===== src/rtl/video_shifter.sv =====
// Character-mode video shifter: fetches a screen code and glyph row per 8-pixel character slot.
// Optional reverse video (code bit 7) is enabled by defining VIDEO_SHIFTER_INVERT_EN.
module video_shifter (
   input  logic        clk,
   input  logic        reset,
   output logic        cclk_en,
   input  logic        de,
   input  logic [9:0]  ma,
   input  logic [4:0]  ra,
   input  logic        hsync_in,
   input  logic        vsync_in,
   input  logic        graphic,
   output logic        vram_req,
   output logic [9:0]  vram_addr,
   input  logic        vram_ack,
   input  logic [7:0]  vram_data,
   output logic [10:0] rom_addr,
   input  logic [7:0]  rom_data,
   output logic        video,
   output logic        hsync,
   output logic        vsync,
   output logic        underrun,
   input  logic        underrun_clr
);

   typedef enum logic [0:0] {StIdle, StWait} fetch_e;

   fetch_e      fetch_q, fetch_d;
   logic [2:0]  p_q;
   logic        de_q, hs_q, vs_q;
   logic [4:0]  ra_q;
   logic [7:0]  code_q, code_d;
   logic [7:0]  glyph_q;
   logic [7:0]  shift_q;
   logic [7:0]  load_val;
   logic        ack_take, timeout, blank, inv;

   assign cclk_en = (p_q == 3'd7);
   assign video   = shift_q[7];

   always_ff @(posedge clk or posedge reset) begin
      if (reset) begin
         fetch_q <= StIdle;
      end else begin
         fetch_q <= fetch_d;
      end
   end

   // Request window is phases 0..4; an unanswered request times out into a blank code.
   always_comb begin
      fetch_d  = fetch_q;
      ack_take = 1'b0;
      timeout  = 1'b0;
      vram_req = (fetch_q == StWait);
      case (fetch_q)
         StIdle: begin
            if (p_q == 3'd7 && de) fetch_d = StWait;
         end
         StWait: begin
            if (vram_ack) begin
               ack_take = 1'b1;
               fetch_d  = StIdle;
            end else if (p_q == 3'd4) begin
               timeout = 1'b1;
               fetch_d = StIdle;
            end
         end
         default: fetch_d = StIdle;
      endcase
   end

   always_comb begin
      code_d = code_q;
      if (ack_take) begin
         code_d = vram_data;
      end else if (timeout) begin
         code_d = 8'h20;
      end
   end

   assign blank = !de_q || (ra_q > 5'd7);

`ifdef VIDEO_SHIFTER_INVERT_EN
   assign inv = code_q[7];
`else
   assign inv = 1'b0;
`endif

   assign load_val = blank ? 8'h00 : (glyph_q ^ {8{inv}});

   always_ff @(posedge clk or posedge reset) begin
      if (reset) begin
         p_q       <= 3'd0;
         de_q      <= 1'b0;
         ra_q      <= 5'd0;
         hs_q      <= 1'b0;
         vs_q      <= 1'b0;
         vram_addr <= 10'd0;
         code_q    <= 8'd0;
         rom_addr  <= 11'd0;
         glyph_q   <= 8'd0;
         shift_q   <= 8'd0;
         hsync     <= 1'b0;
         vsync     <= 1'b0;
         underrun  <= 1'b0;
      end else begin
         p_q    <= p_q + 3'd1;
         code_q <= code_d;
         // Slot boundary: sample the CRTC and emit the previous slot's pixels and syncs.
         if (p_q == 3'd7) begin
            de_q    <= de;
            ra_q    <= ra;
            hs_q    <= hsync_in;
            vs_q    <= vsync_in;
            shift_q <= load_val;
            hsync   <= hs_q;
            vsync   <= vs_q;
            if (de) vram_addr <= ma;
         end else begin
            shift_q <= {shift_q[6:0], 1'b0};
         end
         if (p_q == 3'd4) rom_addr <= {graphic, code_d[6:0], ra_q[2:0]};
         if (p_q == 3'd6) glyph_q <= rom_data;
         if (timeout) begin
            underrun <= 1'b1;
         end else if (underrun_clr) begin
            underrun <= 1'b0;
         end
      end
   end

endmodule


===== config.mk =====
export PLATFORM = asap7
export DESIGN_NAME = video_shifter
export DESIGN_NICKNAME = d
export VERILOG_FILES = /design/src/rtl/video_shifter.sv
export SDC_FILE = /design/constraint.sdc
export NUM_CORES = 1
export LEC_CHECK = 0
export ABC_AREA = 0
export ABC_CLOCK_PERIOD_IN_PS = 146
export BUFFER_PORTS_ARGS = -buffer_cell BUFx2_ASAP7_75t_R
export CORE_MARGIN = 1
export CORE_UTILIZATION = 30
export CORNER = BC
export DETAILED_ROUTE_END_ITERATION = 10
export HOLD_SLACK_MARGIN = 8.0
export SYNTH_ARGS = -nofsm -noshare
export SYNTH_HDL_FRONTEND = slang
export SYNTH_SLANG_ARGS = --single-unit

===== constraint.sdc =====
# times in ps, capacitances in fF
create_clock -name clk -period 146 [get_ports clk]
set_input_delay 7.3 -clock clk [delete_from_list [all_inputs] [get_ports clk]]
set_output_delay 7.3 -clock clk [all_outputs]
set_load 2 [all_outputs]

==> impl_metrics.py, run 1 <==
metrics = {
    "outcome": {
        "status": "finished with violations",
        "violations": "negative setup slack",
    },
    "sta": {
        "fin_crit_sh": 1.123,
        "worstMarginPinSlew_ps": 48.80,
        "post-route-min-period_ps": 164.0,
        "setup_slack_ps": -18.01,
        "max_slew_margin": 0.8475,
        "setup_violations": 46,
        "maxSlewViolCount": 0,
        "rsz0062_at_grt": "yes",
        "finClkSkew_ps": 3.201,
        "fmax_mhz": 6097,
        "final_hold_viol_count": 0,
        "setup_tns_ps": -390.2,
    },
    "cts": {
        "htree_levels": 3,
        "cts_buffer_depth": 2,
        "cts-root-buf": "BUFx4",
        "cts_sinks": 59,
        "cts_tree": "built",
        "cts_made_buffers": 9,
        "clkLatencyLatePin_ps": 46,
        "clk_pin_slew_ps": 16,
    },
    "place": {
        "gp_congestion": 0.5241,
        "placed_cells_incl_taps": 458,
        "place_area_um2": 49.85,
        "hpwl_um": 551.2,
        "port_buffers": 64,
    },
    "yosys": {
        "synth_xor_area_frac": 0.004018,
        "synth_compound_area_frac": 0.2411,
        "yosysWarnings": 1,
        "synth_adder_area_share": 0,
        "synth-simple-area-share": 0.09971,
        "ys_seq_elements": 59,
        "syn-cell-area_um2": 39.92,
        "synth-seq-area-share": 0.5603,
        "yosysUniqueCellTypes": 24,
        "synth_comb_area_leader": "compound AO/OA/AOI/OAI gates",
        "syn_area_per_cell_um2": 0.1597,
        "synthCells": 250,
    },
    "route": {
        "dr.first_iter.drc_count": 61,
        "vias": 3137,
        "wl_m4_um": 76,
        "via_per_inst": 5.353,
        "drt-total-wl_um": 859,
        "drc": 0,
        "dr.pass1.iters": 3,
        "wl_per_cell_um": 1.466,
        "route.m3.wl_um": 428,
        "postRouteAntennaNets": 0,
        "drt-m2-wl_um": 323,
    },
    "setup_path": {
        "required_ps": 176,
        "critPathMaxStageDelay_ps": 44,
        "crit_chain": "OR3x2, BUFx3, OR3x1, BUFx6f, OAI22x1",
        "crit_family": "simple AND/OR/NAND/NOR gates",
        "path_max_fanout": 8,
        "crit_slowest_cell": "DFFASRHQNx1",
        "crit_type": "flop to flop",
        "crit_buf_inv": 2,
        "start_kind": "flop",
        "arrival_ps": 194,
        "cp-end-kind": "flop",
    },
    "floorplan": {
        "die_h_um": 13.54,
        "die_area_um2": 183.2,
        "fp.dieW_um": 13.54,
        "start_util": 0.3061,
        "ios": 66,
        "fp.coreArea_um2": 130.4,
        "rows": 42,
    },
    "finish": {
        "drive_above_1_share": 0.5418,
        "utilization": 0.4698,
        "areaGrowthSynthToFinish_pct": 53.51,
        "antenna_cells": 0,
        "nFillCells": 665,
        "final_nets": 538,
        "final_area_um2": 61.28,
        "final_cells": 586,
    },
    "grt": {
        "grt_pass1_wl_mm": 1.434,
        "gr-total-overflow": 0,
        "track_usage": 0.06211,
        "grt_start_max_net_pins": 23,
        "first_global_vias": 3106,
    },
    "power_and_ir_drop": {
        "ir_worst_vdd_mv": 6.450,
        "p_per_area_mw_per_mm2": 21840,
        "p_leak_nw": 31.80,
        "power_w": 0.001338,
    },
    "hold_path": {
        "worstHoldPathType": "input port to flop",
    },
    "job": {
        "cap_violations": 0,
    },
}
-- logic make-up after synthesis --
kind of cell              Yosys count
buffers and inverters              62
AOI/OAI and AO/OA                  82
and+or+nand+nor                    45
DFF                                59
other                               1
xor gates and xnor gates            1
-- cell usage after synthesis --
cell type | instances | area (um2)
BUFx2 | 5 | 0.3645
AO21x1 | 18 | 1.575
OR2x2 | 2 | 0.1750
AO32x1 | 1 | 0.1166
OA211x2 | 7 | 0.8165
OA21x2 | 30 | 3.062
OR3x1 | 9 | 0.7873
DFFASRHQNx1 | 59 | 22.37
BUFx6f | 5 | 0.7290
BUFx4f | 2 | 0.2333
XOR2x2 | 1 | 0.1604
AND2x2 | 6 | 0.5249
TIEHIx1 | 1 | 0.04374
BUFx3 | 4 | 0.3499
AND4x1 | 3 | 0.3062
AOI21x1 | 3 | 0.3499
INVx5 | 1 | 0.1021
NOR2x1 | 3 | 0.2624
NAND2x1 | 14 | 1.225
OAI21x1 | 8 | 0.9331
AND3x1 | 8 | 0.6998
INVx1 | 45 | 1.968
OA31x2 | 8 | 1.750
OAI22x1 | 7 | 1.021
-- metal layers --
| metal | up-vias | GRT usage | share of wire |
|---|---|---|---|
| M7 | - | 0 | 0 |
| M6 | 0 | 0 | 0 |
| M5 | 0 | 0.02355 | 0.036 |
| M4 | 44 | 0.02517 | 0.088 |
| M3 | 142 | 0.1257 | 0.50 |
| M2 | 1695 | 0.1301 | 0.38 |
| M1 | 1256 | - | - |
-- repair_timing --
item | CTS | global route
gates cloned | 1 | 0
setup buffers | 5 | 5
resized for setup | 13 | 11
hold endpoints to repair | 102 | 2
hold buffers | 101 | 2
setup endpoints to repair | 52 | 54
pin swaps | 1 | 11
-- layout make-up --
| cell class | instances | area [um2] | share of cell area |
|---|---|---|---|
| clock buffer | 14 | 1.925 | 0.03141 |
| inverter | 46 | 2.114 | 0.03450 |
| sequential | 59 | 22.37 | 0.3650 |
| timing repair buffer | 196 | 15.69 | 0.2560 |
| multi-input combinational | 128 | 14.16 | 0.2310 |
| tie | 59 | 2.581 | 0.04211 |
| tap | 84 | 2.449 | 0.03997 |
-- worst min-delay path: stages --
cell,delay (ps)
BUFx2,10
BUFx2,12
BUFx2,12
BUFx2,12
OA21x2,15
-- worst paths after layout --
path	end	from	depth (start not counted)	slack, ps
worst max-delay path	shift_q[7]	p_q[0]	5	-18
worst min-delay path	glyph_q[5]	rom_data[5]	5	10
worst max register to register	shift_q[7]	p_q[0]	5	-18
worst min register to register	shift_q[1]	shift_q[0]	1	33
max in group asynchronous	shift_q[7]	reset	6	106
min in group asynchronous	de_q	reset	6	14
-- metrics by stage --
stage	hold slack, ps	setup WS [ps]
after global placement	19.88	-2.949
after floorplan	12.18	-19.13
after global routing	8.144	-22.82
final	9.864	-18.01
after detailed placement	20.40	-4.766
after CTS	8.906	-16.06
-- cells in the final DEF, fill, tap and decap left out, types with 7 or more instances in the layout --
cell type,n
OAI22x1,7
DFFASRHQNx1,59
OA21x2,30
OA31x2,8
BUFx2,167
INVx1,43
AND3x1,7
OR3x1,8
TIEHIx1,59
BUFx6f,10
AO21x1,18
BUFx3,17
NAND2x1,12
OAI21x1,8
BUFx4,9
OA211x2,7
-- state kept, by name, summed over array words and instances, names as in the netlist --
name       cells
hs_q           1
vram_addr     10
p_q            3
vram_req       1
de_q           1
rom_addr      11
vsync          1
glyph_q        8
hsync          1
underrun       1
vs_q           1
code_q         7
shift_q        8
ra_q           5
-- where the power goes --
part | leakage (nW) | switching [W] | internal, W
Sequential | 6.95 | 0.0000211 | 0.000512
Combinational | 23.2 | 0.000109 | 0.000149
Clock | 1.64 | 0.000209 | 0.000338
Total | 31.8 | 0.000339 | 0.000999
(Power assumes the default switching activity.)
==> run 2, diff against run 1 <==
--- a/config.mk
+++ b/config.mk
@@ -6,8 +6,9 @@
 export NUM_CORES = 1
 export LEC_CHECK = 0
 export ABC_AREA = 0
-export ABC_CLOCK_PERIOD_IN_PS = 146
+export ABC_CLOCK_PERIOD_IN_PS = 175
 export BUFFER_PORTS_ARGS = -buffer_cell BUFx2_ASAP7_75t_R
+export CORE_ASPECT_RATIO = 0.9
 export CORE_MARGIN = 1
 export CORE_UTILIZATION = 30
 export CORNER = BC
==> constraint.sdc (replaced) <==
# times in ps, capacitances in fF
create_clock -name clk -period 175 [get_ports clk]
set_input_delay 8.75 -clock clk [delete_from_list [all_inputs] [get_ports clk]]
set_output_delay 8.75 -clock clk [all_outputs]
set_load 2 [all_outputs]
==> run 2 against run 1 <==
The flow now finishes without violations. First-iteration DRC count rose by 52%. Clock skew fell by 0.62 ps. Sequential cell count did not move. Critical path type unchanged. Largest power group unchanged.
==> impl_metrics.py, run 2 (synthesis gave the netlist of run 1 again) <==
metrics = {
    "sta": {
        "rsz0062_at_grt": "yes",
        "max_slew_margin": 0.7953,
        "setup_violations": 0,
        "final_hold_viol_count": 0,
        "fmax_mhz": 5926,
        "maxSlewViolCount": 0,
        "holdWs_ps": 11.51,
        "fin_crit_sh": 0.9643,
        "setup_slack_ps": 6.253,
        "post-route-min-period_ps": 168.7,
        "finClkSkew_ps": 2.577,
        "worstMarginPinSlew_ps": 65.52,
        "setup_tns_ps": 0,
    },
    "finish": {
        "final_common_cell": "BUFx2",
        "final_area_um2": 58.68,
        "largest_register_ffs": 11,
        "areaGrowthSynthToFinish_pct": 47.01,
        "drive_above_1_share": 0.5184,
        "final_nets": 522,
        "antenna_cells": 0,
        "largest-register": "rom_addr",
        "reg.largest.list": "rom_addr (11), vram_addr (10)",
        "final_cell_mix": "BUFx2 (165), DFFASRHQNx1 (59), TIEHIx1 (59)",
        "final_cells": 568,
    },
    "setup_path": {
        "crit_type": "flop to flop",
        "path_max_fanout": 7,
        "required_ps": 207,
        "arrival_ps": 201,
        "cp-end-kind": "flop",
        "start_kind": "flop",
    },
    "route": {
        "dr.pass1.iters": 2,
        "vias": 3062,
        "top_layer": "M5",
        "via_per_inst": 5.391,
        "route.m3.wl_um": 402,
        "dr.first_iter.drc_count": 93,
        "drt-total-wl_um": 823,
        "drc": 0,
        "wl_per_cell_um": 1.449,
        "wl_m4_um": 61,
        "postRouteAntennaNets": 0,
        "drt-m2-wl_um": 313,
    },
    "floorplan": {
        "fp.coreArea_um2": 130.6,
        "rows": 40,
        "ios": 66,
        "die_h_um": 12.94,
        "start_util": 0.3056,
        "fp.dieW_um": 14.16,
        "die_area_um2": 183.3,
    },
    "hold_path": {
        "worstHoldPathType": "input port to flop",
    },
    "cts": {
        "cts_buffer_depth": 2,
        "cts_made_buffers": 9,
        "clk_pin_slew_ps": 16,
        "cts_sinks": 59,
        "cts_tree": "built",
        "htree_levels": 3,
        "clkLatencyLatePin_ps": 45,
        "cts-root-buf": "BUFx4",
    },
    "grt": {
        "grt_start_max_net_pins": 29,
        "grt_pass1_wl_mm": 1.380,
        "first_global_vias": 3146,
        "track_usage": 0.05955,
        "gr-total-overflow": 0,
    },
    "place": {
        "gp_congestion": 0.5189,
        "placed_cells_incl_taps": 447,
        "pre_cts_ws_ps": 3.794,
        "hpwl_um": 542.9,
        "port_buffers": 64,
        "place_area_um2": 48.87,
    },
    "outcome": {
        "status": "finished, final reports clean",
    },
    "power_and_ir_drop": {
        "p_leak_nw": 27.50,
        "p_per_area_mw_per_mm2": 19540,
        "ir_worst_vdd_mv": 5.543,
    },
    "job": {
        "cap_violations": 0,
    },
}
==> run 2: metrics by stage <==
step | total power, W | util
final | 0.001147 | 0.4492
after global routing | 0.001183 | 0.4492
after CTS | 0.001154 | 0.4479
after detailed placement | 0.0006197 | 0.3741
after global placement | 0.0006180 | 0.3741
after floorplan | 0.0005699 | -
==> run 2: power breakdown <==
group | switching (W) | internal, W | leakage (nW)
clock | 0.000191 | 0.000294 | 1.77
combinational | 0.0000915 | 0.000126 | 18.8
sequential | 0.0000176 | 0.000427 | 6.95
total | 0.000300 | 0.000847 | 27.5
==> run 2: repair_timing <==
action	4_1_cts	5_1_grt
endpoints found under the hold margin	75	1
setup buffers	1	1
resized for setup	1	1
hold buffers	101	1
gates cloned	1	0
pin swaps	1	1
endpoints found under the setup margin	1	11
==> run 2: layer usage <==
layer / global-route usage / vias up
M1: - / 1226
M2: 0.1223 / 1661
M3: 0.1218 / 125
M4: 0.02150 / 50
M5: 0.02761 / 0
M6: 0 / 0
M7: 0 / -
==> run 2: worst paths after layout <==
kind                            cells past startpoint            to  slack (ps)   startpoint
worst max-delay path                                6  vram_addr[6]           6       p_q[2]
worst min-delay path                                5    glyph_q[1]          12  rom_data[1]
worst min register to register                      1    shift_q[6]          33   shift_q[5]
worst max register to register                      6  vram_addr[6]           6       p_q[2]
max in group asynchronous                           6  vram_addr[5]         136        reset
min in group asynchronous                           6     code_q[4]          18        reset
==> run 2: critical path: stages (launching register included) <==
cell and delay, ps:
DFFASRHQNx1 47, OR3x2 38, INVx5 12, BUFx3 16, AO21x1 14, OA21x2 15, BUFx2 13
==> run 2: cell type report <==
class | instances | area [um2]
Inverter | 46 | 2.085
Clock inverter | 2 | 0.1458
Tap cell | 80 | 2.333
Timing Repair Buffer | 179 | 13.37
Timing Repair inverter | 1 | 0.05832
Fill cell | 709 | 71.95
Tie cell | 59 | 2.581
Multi-Input combinational cell | 128 | 13.78
Clock buffer | 14 | 1.968
Sequential cell | 59 | 22.37
==> run 3, diff against run 2 <==
--- a/config.mk
+++ b/config.mk
@@ -12,6 +12,7 @@
 export CORE_MARGIN = 1
 export CORE_UTILIZATION = 30
 export CORNER = BC
+export CTS_BUF_LIST = BUFx8_ASAP7_75t_R
 export DETAILED_ROUTE_END_ITERATION = 10
 export HOLD_SLACK_MARGIN = 8.0
 export SYNTH_ARGS = -nofsm -noshare
==> constraint.sdc (replaced) <==
# times in ps, capacitances in fF
create_clock -name clk -period 175 [get_ports clk]
set_input_delay 8.75 -clock clk [delete_from_list [all_inputs] [get_ports clk]]
set_output_delay 8.75 -clock clk [all_outputs]
set_load 0.5 [all_outputs]
==> run 3 against run 2 <==
Clock skew down 0.66 ps. Via count down 1.0%. Final cell count down 2.1%. Sequential cell count unchanged. Critical path type is now flop to primary output. Worst setup slack better by 0.71 ps. Die area unchanged. Sequential power about the same. Routed wire length down 0.97%.
==> impl_metrics.py, run 3 (synthesis gave the netlist of run 1 again) <==
metrics = {
    "cts": {
        "clk_pin_slew_ps": 11,
        "cts_sinks": 59,
        "htree_levels": 3,
        "cts_setup_buffers": 0,
        "cts_made_buffers": 9,
        "clkLatencyLatePin_ps": 39,
        "cts_tree": "built",
        "cts_buffer_depth": 2,
        "cts-root-buf": "BUFx8",
    },
    "route": {
        "wl_per_cell_um": 1.466,
        "postRouteAntennaNets": 0,
        "drt-total-wl_um": 815,
        "drc": 0,
        "dr.pass1.iters": 4,
        "via_per_inst": 5.450,
        "vias": 3030,
        "dr.first_iter.drc_count": 88,
    },
    "power_and_ir_drop": {
        "p_per_area_mw_per_mm2": 19660,
        "clockPowerShare": 0.433,
        "share_seq_of_total_power": 0.392,
        "ir_worst_vdd_mv": 5.831,
        "switching_share": 0.2615,
        "pwr-share-comb": 0.175,
        "p_leak_nw": 26.95,
        "p_int_w": 0.0008415,
        "switching_power_w": 0.0002980,
    },
    "setup_path": {
        "critPathMaxStageDelay_ps": 46,
        "path_max_fanout": 20,
        "start_kind": "flop",
        "crit_slowest_cell": "DFFASRHQNx1",
        "reg2reg_slack_ps": 13,
        "required_ps": 166,
        "r2r-end": "code_q[5]",
        "cp-end-kind": "primary output",
        "crit_type": "flop to primary output",
        "crit_chain": "OR3x2, INVx5, BUFx2",
        "crit_start": "p_q[0]",
        "arrival_ps": 159,
        "ff2ff_path_depth": 5,
        "regToRegStartpoint": "p_q[2]",
    },
    "floorplan": {
        "fp.dieW_um": 14.16,
        "die_area_um2": 183.3,
        "die_h_um": 12.94,
        "start_util": 0.3056,
        "ios": 66,
        "rows": 40,
        "fp.coreArea_um2": 130.6,
    },
    "hold_path": {
        "min_to": "rom_addr[4]",
        "min-delay-start": "vram_data[1]",
        "hold_depth": 4,
        "worstHoldPathType": "input port to flop",
    },
    "finish": {
        "drive_above_1_share": 0.5084,
        "largest-register": "rom_addr",
        "seqCellArea_um2": 22.37,
        "reg.largest.list": "rom_addr (11), vram_addr (10)",
        "nFillCells": 685,
        "final_cell_mix": "BUFx2 (157), DFFASRHQNx1 (59), TIEHIx1 (59)",
        "multi_input_area_um2": 13.84,
        "final_cells": 556,
        "areaGrowthSynthToFinish_pct": 45.22,
        "largest_register_ffs": 11,
        "final_area_um2": 57.97,
        "utilization": 0.4438,
        "final_common_cell": "BUFx2",
        "antenna_cells": 0,
        "final_nets": 510,
    },
    "grt": {
        "gr-total-overflow": 0,
        "first_global_vias": 3090,
        "grt_start_max_net_pins": 29,
        "grt_pass1_wl_mm": 1.356,
        "track_usage": 0.05888,
    },
    "sta": {
        "maxSlewViolCount": 0,
        "finClkSkew_ps": 1.922,
        "max_slew_margin": 0.7983,
        "post-route-min-period_ps": 168.0,
        "setup_violations": 0,
        "fin_crit_sh": 0.9602,
        "rsz0062_at_grt": "no",
        "final_hold_viol_count": 0,
        "fmax_mhz": 5951,
        "setup_tns_ps": 0,
        "worstMarginPinSlew_ps": 64.55,
    },
    "place": {
        "place_area_um2": 48.87,
        "port_buffers": 64,
        "gp_congestion": 0.5189,
        "hpwl_um": 542.9,
        "placed_cells_incl_taps": 447,
    },
    "job": {
        "cap_violations": 0,
    },
    "outcome": {
        "status": "finished, final reports clean",
    },
}
## run 3: layout make-up
cell class | instances | area share
clock buffers | 11 | 0.03320
clock inverters | 5 | 0.005533
inverters | 46 | 0.03597
multi-input cells | 128 | 0.2387
flip-flops and latches | 59 | 0.3858
well taps | 80 | 0.04024
tie cells | 59 | 0.04452
repair buffers | 168 | 0.2160
## run 3: power by group through the flow
stage                     logic [W]  registers [W]  clock network, W
after floorplan            0.000106       0.000454                 0
after global placement     0.000154       0.000454                 0
after detailed placement   0.000155       0.000454                 0
after CTS                  0.000200       0.000447          0.000501
after global routing       0.000212       0.000448          0.000518
final                      0.000200       0.000446          0.000494
## run 3: what timing repair did
action,4_1_cts,5_1_grt
setup endpoints to repair,0,11
endpoints found under the hold margin,56,1
resized for setup,0,2
hold buffers,92,1
## run 3: worst max-delay path: cells and delay by family (launching register included)
| family | cells | cell delay [ps] |
|---|---|---|
| simple gates | 1 | 35 |
| buf+inv | 2 | 35 |
| flops | 1 | 46 |
## run 3: per-layer routing
layer	GRT usage	part of all wire	wire length [um]	up-vias
M6	0	0	0	0
M7	0	0	0	-
M2	0.1206	0.38	312	1632
M1	-	-	-	1202
M3	0.1191	0.48	391	137
M4	0.02522	0.083	68	59
M5	0.02531	0.053	43	0
## run 3: how the worst max path moves through the flow
stage	endpoint	cells past startpoint
floorplan	vram_addr[0]	7
global placement	vram_addr[7]	4
detailed placement	vram_addr[5]	4
finish	cclk_en	3
global route	cclk_en	3
CTS	cclk_en	3
## run 3: through the flow
stage	power [W]	hold slack, ps	setup WS (ps)
floorplan	0.0005599	13.63	7.873
CTS	0.001147	8.001	1.341
finish	0.001140	8.774	6.966
detailed placement	0.0006094	21.21	3.794
global route	0.001178	8.583	0.2667
global placement	0.0006078	21.03	4.105
